File: src/rtl/spm_seq.sv
// spm_seq: serial-parallel carry-save multiplier with start/busy/done handshake
// Ports: clk, rst (sync, active-high); start, x, y in; busy, p_valid, p_serial,
// done, product (2*WIDTH, held between done pulses) out.
module spm_seq #(
  parameter int WIDTH  = 32,
  parameter bit SIGNED = 1'b0
) (
  input  logic               clk,
  input  logic               rst,
  input  logic               start,
  input  logic [WIDTH-1:0]   x,
  input  logic [WIDTH-1:0]   y,
  output logic               busy,
  output logic               p_valid,
  output logic               p_serial,
  output logic               done,
  output logic [2*WIDTH-1:0] product
);
  localparam int KW = $clog2(2*WIDTH);
  localparam logic [KW-1:0] K_LAST = KW'(2*WIDTH-1);
  localparam logic [KW-1:0] K_HI = KW'(WIDTH);
  typedef enum logic [1:0] {IDLE, RUN, DONE} state_t;
  state_t state;
  logic [WIDTH-1:0] xr, ysr, s, c, pp, sin, fs, fc;
  logic [KW-1:0] k;
  logic [2*WIDTH-1:0] acc;
  logic ysign, bw, hi, b, d, abit, bit_out, bw_nxt;
  // The array runs an unsigned multiply of x by the sign-extended y stream.
  // For signed x the msb weighs -2^(WIDTH-1), so x_msb*y<<WIDTH is subtracted
  // from the upper product bits by a serial borrow subtractor; y is rotated so
  // its bits come round again for that second half.
  always_comb begin
    hi = k >= K_HI;
    b = hi ? (SIGNED & ysign) : ysr[0];
    pp = xr & {WIDTH{b}};
    sin = {1'b0, s[WIDTH-1:1]};
    fs = pp ^ sin ^ c;
    fc = (pp & sin) | (pp & c) | (sin & c);
    d = SIGNED & hi & xr[WIDTH-1] & ysr[0];
    abit = fs[0];
    bit_out = abit ^ d ^ bw;
    bw_nxt = (~abit & (d | bw)) | (d & bw);
  end
  assign p_serial = p_valid & bit_out;
  always_ff @(posedge clk)
    if (rst) begin
      state <= IDLE;
      busy <= 1'b0;
      p_valid <= 1'b0;
      done <= 1'b0;
      product <= '0;
      xr <= '0;
      ysr <= '0;
      ysign <= 1'b0;
      s <= '0;
      c <= '0;
      bw <= 1'b0;
      k <= '0;
      acc <= '0;
    end else begin
      done <= 1'b0;
      case (state)
        RUN: begin
          s <= fs;
          c <= fc;
          bw <= bw_nxt;
          k <= k + 1'b1;
          ysr <= {ysr[0], ysr[WIDTH-1:1]};
          acc <= {bit_out, acc[2*WIDTH-1:1]};
          if (k == K_LAST) begin
            product <= {bit_out, acc[2*WIDTH-1:1]};
            state <= DONE;
            busy <= 1'b0;
            p_valid <= 1'b0;
            done <= 1'b1;
          end
        end
        default:
          if (start) begin
            xr <= x;
            ysr <= y;
            ysign <= y[WIDTH-1];
            s <= '0;
            c <= '0;
            bw <= 1'b0;
            k <= '0;
            state <= RUN;
            busy <= 1'b1;
            p_valid <= 1'b1;
          end else
            state <= IDLE;
      endcase
    end
endmodule

File: config.mk
export PLATFORM = ihp-sg13g2
export DESIGN_NAME = spm_seq
export DESIGN_NICKNAME = d
export VERILOG_FILES = /design/src/rtl/spm_seq.sv
export SDC_FILE = /design/constraint.sdc
export NUM_CORES = 1
export LEC_CHECK = 0
export ABC_AREA = 1
export BUFFER_PORTS_ARGS = -buffer_cell sg13g2_buf_1
export CORE_MARGIN = 20
export CORE_UTILIZATION = 45
export DETAILED_ROUTE_END_ITERATION = 8
export GPL_TIMING_DRIVEN = 0
export PLACE_DENSITY = 0.67
export SLEW_MARGIN = 0
export SYNTH_ARGS = -nofsm -noshare
export SYNTH_HDL_FRONTEND = slang
export SYNTH_SLANG_ARGS = --single-unit
File: constraint.sdc
create_clock -name clk -period 2.42 [get_ports clk]
set_input_delay 0.484 -clock clk [delete_from_list [all_inputs] [get_ports clk]]
set_output_delay 0.484 -clock clk [all_outputs]
set_load 0.02 [all_outputs]
[Word-level counts from Yosys, hierarchy flattened]
Cells that the tools add are included.
Widths: inputs -> output; s select.
Storage, ports and cells
  register bits: 267
  input port bits: 67
  output and inout port bits: 68
  logic and storage cells: 51
Cells by class
  add/sub/neg operators: 1
  magnitude comparators: 1
  eq/ne operators: 3
  mux-type cells: 17
  bitwise gates (word level): 13
  reductions and logical operators: 5
Operators with widths (count)
  $mux 32: 5
  $and 32x32->32: 2
  $or 32x32->32: 2
  $and 31x32->32: 1
  $and 32x31->32: 1
  $xor 32x31->32: 1
  $xor 32x32->32: 1
  $mux 6: 2
  $mux 1: 8
  $add 6x1->6 const B: 1
  $eq 6x6->1 const B: 1
  $ge 6x6->1 const B: 1
  $reduce_and 2->1: 3
  $mux 2: 2
  $and 1x1->1: 2
  $eq 2x1->1 const B: 1
  $ne 2x2->1 const B: 1
  $not 1->1: 2
  $reduce_bool 2->1: 1
  $reduce_or 2->1: 1
  $xor 1x1->1: 1

[Longest topological paths before layout]
Gate-level depths: netlist of the first run.
  depth after elaboration: 8
  gate-level depth with buffers: 9
  depth with buffers taken out: 9

[Worst setup path before layout of the first run]
Ideal clock, no wire load.
  path type: register -> output
  start: register k[5]
  end: output port p_serial
  arrival time: 0.720 ns
  data required time: 1.936 ns
  slack: 1.216 ns
  cell stages (with the launch flop): 8
  buffers on the path: 0
  cells stage by stage: dfrbpq_1 -> inv_1 -> nand2_2 -> nor2b_1 -> nand2_1 -> nand2_1 -> nand2_1 -> a21oi_1
Between the ends
  word-level cells in the longest chain between the ends: 7
Ends and longest elaborated chain
  from (decl): line 25  | logic [KW-1:0] k;
  from (signal assigned): line 67  | k <= k + 1'b1;
  $ge 6x6->1: line 33  | hi = k >= K_HI;
  $mux 1: line 34  | b = hi ? (SIGNED & ysign) : ysr[0];
  $and 32x32->32: line 35  | pp = xr & {WIDTH{b}};
  $xor 32x31->32: line 37  | fs = pp ^ sin ^ c;
  $xor 32x32->32: line 37
  $xor 1x1->1: line 41  | bit_out = abit ^ d ^ bw;
  $and 1x1->1: line 44  | assign p_serial = p_valid & bit_out;
  to (decl): line 15  | output logic p_serial,
Every way passes these cells.

==> load_flow_metrics.sql, run 1 <==
INSERT INTO impl_metrics (metric_group, metric, value, unit) VALUES
('global_route', 'gr-usage-all-layers', '8.28', '%'),
('critical_path', 'crit_slowest_cell', 'sg13g2_buf_1', ''),
('clocking', 'max-clock-path-buffers', '3', ''),
('critical_path', 'critical_path_required', '2.59', 'ns'),
('pwr', 'power_frac_clock', '37.8', '%'),
('pwr', 'pwr-share-seq', '57.7', '%'),
('drt', 'route.layer.metal2.wl', '23.4', 'mm'),
('final_layout', 'final_design_area_no_fill', '28400', 'um^2'),
('drt', 'drt_wl_total', '44.4', 'mm'),
('die', 'fp.dieW', '265', 'um'),
('critical_path', 'path_delay_family', 'buffers and inverters', ''),
('yosys', 'number_of_warnings_issued_by_yosys', '1', ''),
('clocking', 'post_cts_hold_buffer_count', '0', ''),
('yosys', 'post_synth_num_cell_types', '25', ''),
('pwr', 'net_switching_power_of_the_design', '1.71', 'mW'),
('yosys', 'avgSynthCellArea', '16.6', 'um^2'),
('final_layout', 'finish.utilization', '57.6', '%'),
('final_layout', 'antenna_cells_inserted', '0', ''),
('place', 'globalplace.congestion', '0.511', ''),
('run', 'maxCapViolCount', '0', ''),
('die', 'tapcell.inserted', '0', ''),
('pwr', 'design_power_total', '10.7', 'mW'),
('sta', 'pins_over_their_fanout_limit', '0', ''),
('place', 'placed_area', '26300', 'um^2'),
('yosys', 'synth_top_area_share', '57.0', '%'),
('clocking', 'cts.sink_count', '265', ''),
('critical_path', 'crit_path_max_incr_delay', '0.30', 'ns'),
('sta', 'final-setup-viol-count', '0', ''),
('drt', 'route.detailed.wl_per_inst', '23.2', 'um'),
('pwr', 'power.static_leakage', '1450', 'nW'),
('critical_path', 'worst-path-max-fanout', '8', ''),
('hold_path', 'hold_class', 'reg -> reg', ''),
('global_route', 'antenna_found_initial', '0', ''),
('drt', 'route.metal4.wl', '1.08', 'mm'),
('yosys', 'synth_top_cells_by_area', 'sg13g2_dfrbpq_1 (57%), sg13g2_a21oi_1 (8.1%), sg13g2_o21ai_1 (6.3%)', ''),
('drt', 'detail_route.drc_violations', '0', ''),
('yosys', 'synthCells', '1372', ''),
('sta', 'fin_worst_skew', '0.00631', 'ns'),
('drt', 'final_antenna_net_count', '0', ''),
('yosys', 'synth_sequential_area_ratio', '57.0', '%'),
('final_layout', 'area_growth', '24.7', '%'),
('pwr', 'p_per_area', '377', 'nW/um^2'),
('drt', 'routed-via-count', '10300', ''),
('place', 'dp.final_hpwl', '34.8', 'mm'),
('final_layout', 'nNetsFinal', '1973', ''),
('critical_path', 'buffers_and_inverters_on_the_worst_path', '9', ''),
('critical_path', 'path_common_cell', 'sg13g2_buf_1', ''),
('die', 'floorplan.rows', '58', ''),
('clocking', 'cts_root_buffer_type', 'sg13g2_buf_8', ''),
('drt', 'dr.pass1.iters', '5', ''),
('clocking', 'clk-insertion-delay-late', '0.30', 'ns'),
('clocking', 'clkSlewWorstSetupHoldPaths', '0.03', 'ns'),
('sta', 'worstMarginPinSlew', '0.381', 'ns'),
('yosys', 'post_synth_instance_area', '22800', 'um^2'),
('pwr', 'irDropWorstVdd', '0.00811', 'V'),
('critical_path', 'endpoint_kind', 'flop', ''),
('die', 'design.core.area', '49300', 'um^2'),
('critical_path', 'cp_cell_sequence', 'buf_4 -> buf_1 -> inv_1 -> buf_4 -> buf_1 -> buf_4 -> buf_1 -> buf_2 -> buf_1 -> o21ai_1 -> a21oi_1', ''),
('sta', 'slew_headroom', '84.8', '%'),
('global_route', 'grt_pass1_wl', '68.7', 'mm'),
('place', 'portBuffers', '133', ''),
('yosys', 'yosysTopAreaCell', 'sg13g2_dfrbpq_1', ''),
('drt', 'drt-initial-drc-count', '521', ''),
('sta', 'rsz0062_at_grt', 'false', ''),
('sta', 'hold_violations', '0', ''),
('clocking', 'cts-resized-gates', '0', ''),
('clocking', 'tritoncts', 'built', ''),
('pwr', 'power_report.internal_total', '8.99', 'mW'),
('place', 'numPlacedInstances', '1861', ''),
('sta', 'final.period_utilization', '86.2', '%'),
('run_status', 'outcome', 'finished clean', '');
==> worst min-delay path: cells and delay by family (launching register included) <==
family / cells / cell delay [ns]
flops: 1 / 0.17
simple gates: 2 / 0.08
==> cell usage in the layout (no fill, tap or decap), drive strengths merged <==
| cell | synthesis | layout |
|---|---|---|
| nor3 | 3 | 3 |
| nor4 | 3 | 3 |
| tiehi | 1 | 265 |
| dfrbpq | 265 | 265 |
| xor2 | 1 | 1 |
| xnor2 | 1 | 1 |
| a22oi | 9 | 9 |
| buf | 94 | 369 |
| nand4 | 1 | 1 |
| o21ai | 158 | 158 |
| nand2 | 244 | 244 |
| a21oi | 203 | 203 |
| inv | 114 | 115 |
| a221oi | 24 | 24 |
| nor2b | 23 | 23 |
| nor2 | 158 | 158 |
| nand3 | 70 | 70 |
==> synthesized netlist by cell type, drive strengths merged <==
cell type  count
tiehi          1
xor2           1
inv          114
nor2b         23
o21ai        158
nand3         70
nand2        244
a22oi          9
nand4          1
buf           94
a21oi        203
nor4           3
nor3           3
dfrbpq       265
xnor2          1
nor2         158
a221oi        24
==> final timing paths <==
check               from     endpoint  slack (ns)  cells past startpoint
min reg2reg  product[57]  product[57]        0.29                      2
max                  rst       acc[4]        0.33                     11
max reg2reg     state[0]        xr[4]        0.65                     12
min          product[57]  product[57]        0.29                      2
==> sequential cells by signal (all words and copies together), names as in the netlist <==
name,count
p_valid,1
ysr,32
done,1
acc,63
xr,32
product,64
state,2
c,32
s,31
bw,1
k,6
==> per-stage QoR <==
step	hold slack, ns	setup TNS [ns]	setup slack, ns
finish	0.287	0	0.333
detailed placement	0.281	-0.274	-0.0461
global route	0.296	0	0.128
CTS	0.287	0	0.264
floorplan	0.269	0	1.22
global placement	0.278	0	0.927
==> power by group through the flow <==
stage                     logic [mW]  registers [mW]  clock network (mW)
after global routing           0.549            6.18                4.26
after global placement         0.430            6.22                   0
after detailed placement       0.478            6.22                   0
final                          0.484            6.17                4.05
after floorplan                0.300            6.21                   0
after CTS                      0.481            6.17                4.10
==> metal layers <==
| metal | part of all wire [%] | up-vias | track usage [%] |
|---|---|---|---|
| Metal4 | 2.4 | 0 | 0.0557 |
| Metal5 | 0 | - | 0 |
| Metal1 | - | 5579 | - |
| Metal3 | 45 | 186 | 13.5 |
| Metal2 | 53 | 4494 | 20.2 |
==> cell type report <==
type / count / area, um^2
Inverter: 114 / 630
Fill cell: 2692 / 20900
Buffer: 94 / 1170
Clock buffer: 50 / 2070
Tie cell: 265 / 1920
Multi-Input combinational cell: 898 / 7980
Sequential cell: 265 / 13000
Clock inverter: 1 / 5.44
Timing Repair Buffer: 225 / 1630
==> cell families after synthesis <==
group	count (synthesis)	synth area share, %
simple gates	502	18.6
compound gates	394	16.3
flops	265	57.0
buf+inv	208	7.89
xor+xnor	2	0.128
other cells	1	0.0319
(Power assumes the default switching activity.)
==> run 2: changes to the inputs <==
--- a/config.mk
+++ b/config.mk
@@ -10,7 +10,7 @@
 export CORE_MARGIN = 20
 export CORE_UTILIZATION = 45
 export DETAILED_ROUTE_END_ITERATION = 8
-export GPL_TIMING_DRIVEN = 0
+export GPL_TIMING_DRIVEN = 1
 export PLACE_DENSITY = 0.67
 export SLEW_MARGIN = 0
 export SYNTH_ARGS = -nofsm -noshare
==> run 2 against run 1 <==
Effect of this change: sequential power about the same; routed wire length down 15%; final cell count is 2.5% lower; combinational power is 16% lower; core utilization is 1.7 points lower; count of clock-buffer cells in the layout is the same; cell area down 2.9%; first-iteration DRC count decreased by 26%; total power shrank 0.84%; critical path type is now reg -> out.
==> load_flow_metrics.sql, run 2 (synthesis gave the netlist of run 1 again) <==
INSERT INTO impl_metrics (metric_group, metric, value, unit) VALUES
('critical_path', 'worstReg2RegEnd', 'acc[16]', ''),
('die', 'initial_core_util', '46.2', '%'),
('sta', 'final.period_utilization', '70.6', '%'),
('die', 'floorplan.rows', '58', ''),
('drt', 'detail_route.vias_per_cell', '5.20', ''),
('die', 'die-area', '70200', 'um^2'),
('die', 'fp.dieH', '265', 'um'),
('pwr', 'p_per_area', '385', 'nW/um^2'),
('critical_path', 'ff2ff_setup_slack', '0.85', 'ns'),
('hold_path', 'hold_class', 'reg -> reg', ''),
('sta', 'worstMarginPinSlew', '0.262', 'ns'),
('drt', 'final_antenna_net_count', '0', ''),
('clocking', 'max-clock-path-buffers', '3', ''),
('drt', 'routed-via-count', '9702', ''),
('final_layout', 'max_flop_register', 'product', ''),
('die', 'fp.dieW', '265', 'um'),
('pwr', 'irDropWorstVdd', '0.0169', 'V'),
('place', 'globalplace.congestion', '0.512', ''),
('drt', 'dr.pass1.iters', '4', ''),
('sta', 'slew_viol_final', '0', ''),
('sta', 'rsz0062_at_grt', 'false', ''),
('sta', 'final_critical_path_setup_slack', '0.712', 'ns'),
('clocking', 'numCtsBuffers', '43', ''),
('final_layout', 'regArea', '13000', 'um^2'),
('drt', 'route.detailed.wl_per_inst', '20.2', 'um'),
('clocking', 'cts.sink_count', '265', ''),
('critical_path', 'worst_path_arrival', '1.22', 'ns'),
('critical_path', 'buffers_and_inverters_on_the_worst_path', '2', ''),
('final_layout', 'multi_input_comb_area', '7980', 'um^2'),
('global_route', 'grt_overflow', '0', ''),
('clocking', 'tritoncts', 'built', ''),
('sta', 'timing.fmax', '586', 'MHz'),
('drt', 'drt-initial-drc-count', '387', ''),
('critical_path', 'path_common_cell', 'sg13g2_nand2_1', ''),
('sta', 'pins_over_their_fanout_limit', '0', ''),
('sta', 'slew_headroom', '89.6', '%'),
('sta', 'finalSetupTns', '0', 'ns'),
('drt', 'detail_route.drc_violations', '0', ''),
('critical_path', 'worst-path-max-fanout', '8', ''),
('place', 'dp.final_hpwl', '29.5', 'mm'),
('place', 'portBuffers', '134', ''),
('clocking', 'cts_root_buffer_type', 'sg13g2_buf_8', ''),
('final_layout', 'antenna_cells_inserted', '0', ''),
('die', 'tapcell.inserted', '0', ''),
('sta', 'hold_violations', '0', ''),
('clocking', 'clkSlewWorstSetupHoldPaths', '0.02', 'ns'),
('critical_path', 'worstRegToRegCells', '9', ''),
('critical_path', 'critical_path_required', '1.94', 'ns'),
('critical_path', 'critical_path.startpoint', 'k[5]', ''),
('die', 'design.core.area', '49300', 'um^2'),
('pwr', 'power.static_leakage', '1480', 'nW'),
('place', 'numPlacedInstances', '1813', ''),
('final_layout', 'post_route_cells_drive_above_1_share', '8.85', '%'),
('final_layout', 'layout.filler_cells', '2711', ''),
('pwr', 'design_power_total', '10.6', 'mW'),
('final_layout', 'fin_cells', '1864', ''),
('global_route', 'grt_pass1_wl', '61.3', 'mm'),
('critical_path', 'timing.critical_path.from_type', 'flop', ''),
('clocking', 'cts-resized-gates', '0', ''),
('clocking', 'cts_htree_levels', '3', ''),
('global_route', 'gr-usage-all-layers', '7.13', '%'),
('clocking', 'post_cts_hold_buffer_count', '0', ''),
('clocking', 'cts_setup_buffers', '0', ''),
('final_layout', 'largest_register_ffs', '64', ''),
('global_route', 'grt_start_max_net_pins', '9', ''),
('critical_path', 'reg2reg_from', 'state[0]', ''),
('final_layout', 'most_frequent_standard_cell_in_the_layout_excluding_fill_and_tap_cells', 'sg13g2_buf_1', ''),
('place', 'place_worst_setup_slack', '0.668', 'ns'),
('critical_path', 'endpoint_kind', 'output port', ''),
('final_layout', 'nNetsFinal', '1925', ''),
('critical_path', 'cp_cell_sequence', 'inv_1 -> nand2_2 -> nor2b_1 -> nand2_1 -> nand2_1 -> nand2_1 -> a21oi_1 -> buf_1', ''),
('clocking', 'clk-insertion-delay-late', '0.31', 'ns'),
('critical_path', 'path_delay_family', 'simple AND/OR/NAND/NOR gates', ''),
('die', 'boundaryPins', '135', ''),
('critical_path', 'crit_path_max_incr_delay', '0.21', 'ns'),
('sta', 'final.hold.worst_slack', '0.286', 'ns'),
('final_layout', 'area_growth', '21.1', '%'),
('final_layout', 'largest_registers', 'product x64, acc x63', ''),
('critical_path', 'timing.critical_path.to', 'p_serial', ''),
('drt', 'drt_wl_total', '37.7', 'mm'),
('run', 'maxCapViolCount', '0', ''),
('hold_path', 'min_delay_path_depth', '2', ''),
('critical_path', 'cp.depth', '8', ''),
('global_route', 'grt_pass1_vias', '10200', ''),
('sta', 'fin_worst_skew', '0.0125', 'ns'),
('sta', 'finalWorstPathRequiredPeriod', '1.71', 'ns'),
('final_layout', 'final_cell_mix', 'sg13g2_buf_1 (268), sg13g2_dfrbpq_1 (265), sg13g2_tiehi (265)', ''),
('run_status', 'outcome', 'finished clean', ''),
('sta', 'final-setup-viol-count', '0', ''),
('critical_path', 'timing.setup.critical_path_class', 'reg -> out', ''),
('critical_path', 'crit_slowest_cell', 'sg13g2_dfrbpq_1', ''),
('global_route', 'antenna_found_initial', '0', '');
==> run 2: stage by stage <==
stage          utilization, %  cell area (um^2)
2_1_floorplan               -             24700
3_3_place_gp             51.7             25500
3_5_place_dp             51.7             25500
4_1_cts                  56.0             27600
5_1_grt                  56.0             27600
6_report                 56.0             27600
==> run 2: final cells by class <==
class | instances | share of cell area (%)
Inverter | 114 | 2.28
Tie cell | 265 | 6.98
Multi-Input combinational cell | 898 | 28.9
Clock buffer | 50 | 7.52
Sequential cell | 265 | 47.1
Timing Repair Buffer | 271 | 7.16
Clock inverter | 1 | 0.0197
==> run 2: how the worst min path moves through the flow <==
stage | startpoint | to | slack (ns)
after floorplan | xr[10] | xr[10] | 0.27
after global placement | product[53] | product[53] | 0.28
after detailed placement | acc[29] | product[28] | 0.28
after CTS | acc[21] | product[20] | 0.29
after global routing | xr[20] | xr[20] | 0.30
final | xr[19] | xr[19] | 0.29
==> run 2: worst min-delay path, delay by kind of cell, from the launching register on <==
kind | cells | cell delay, ns
flops | 1 | 0.16
compound gates | 1 | 0.05
buf+inv | 1 | 0.04
==> run 2: report_power, final <==
part           switching, mW  total, mW  internal, mW
Sequential            0.0591       6.18          6.12
Clock                   1.31       4.03          2.72
Combinational          0.286      0.407         0.120
Total                   1.65       10.6          8.96
==> run 2: routing by layer <==
layer / wire (um) / track usage, % / share of wire [%] / vias to the layer above
Metal1: - / - / - / 5469
Metal2: 20200 / 17.3 / 54 / 4143
Metal3: 17100 / 11.8 / 45 / 90
Metal4: 428 / 0 / 1.1 / 0
Metal5: 0 / 0 / 0 / -
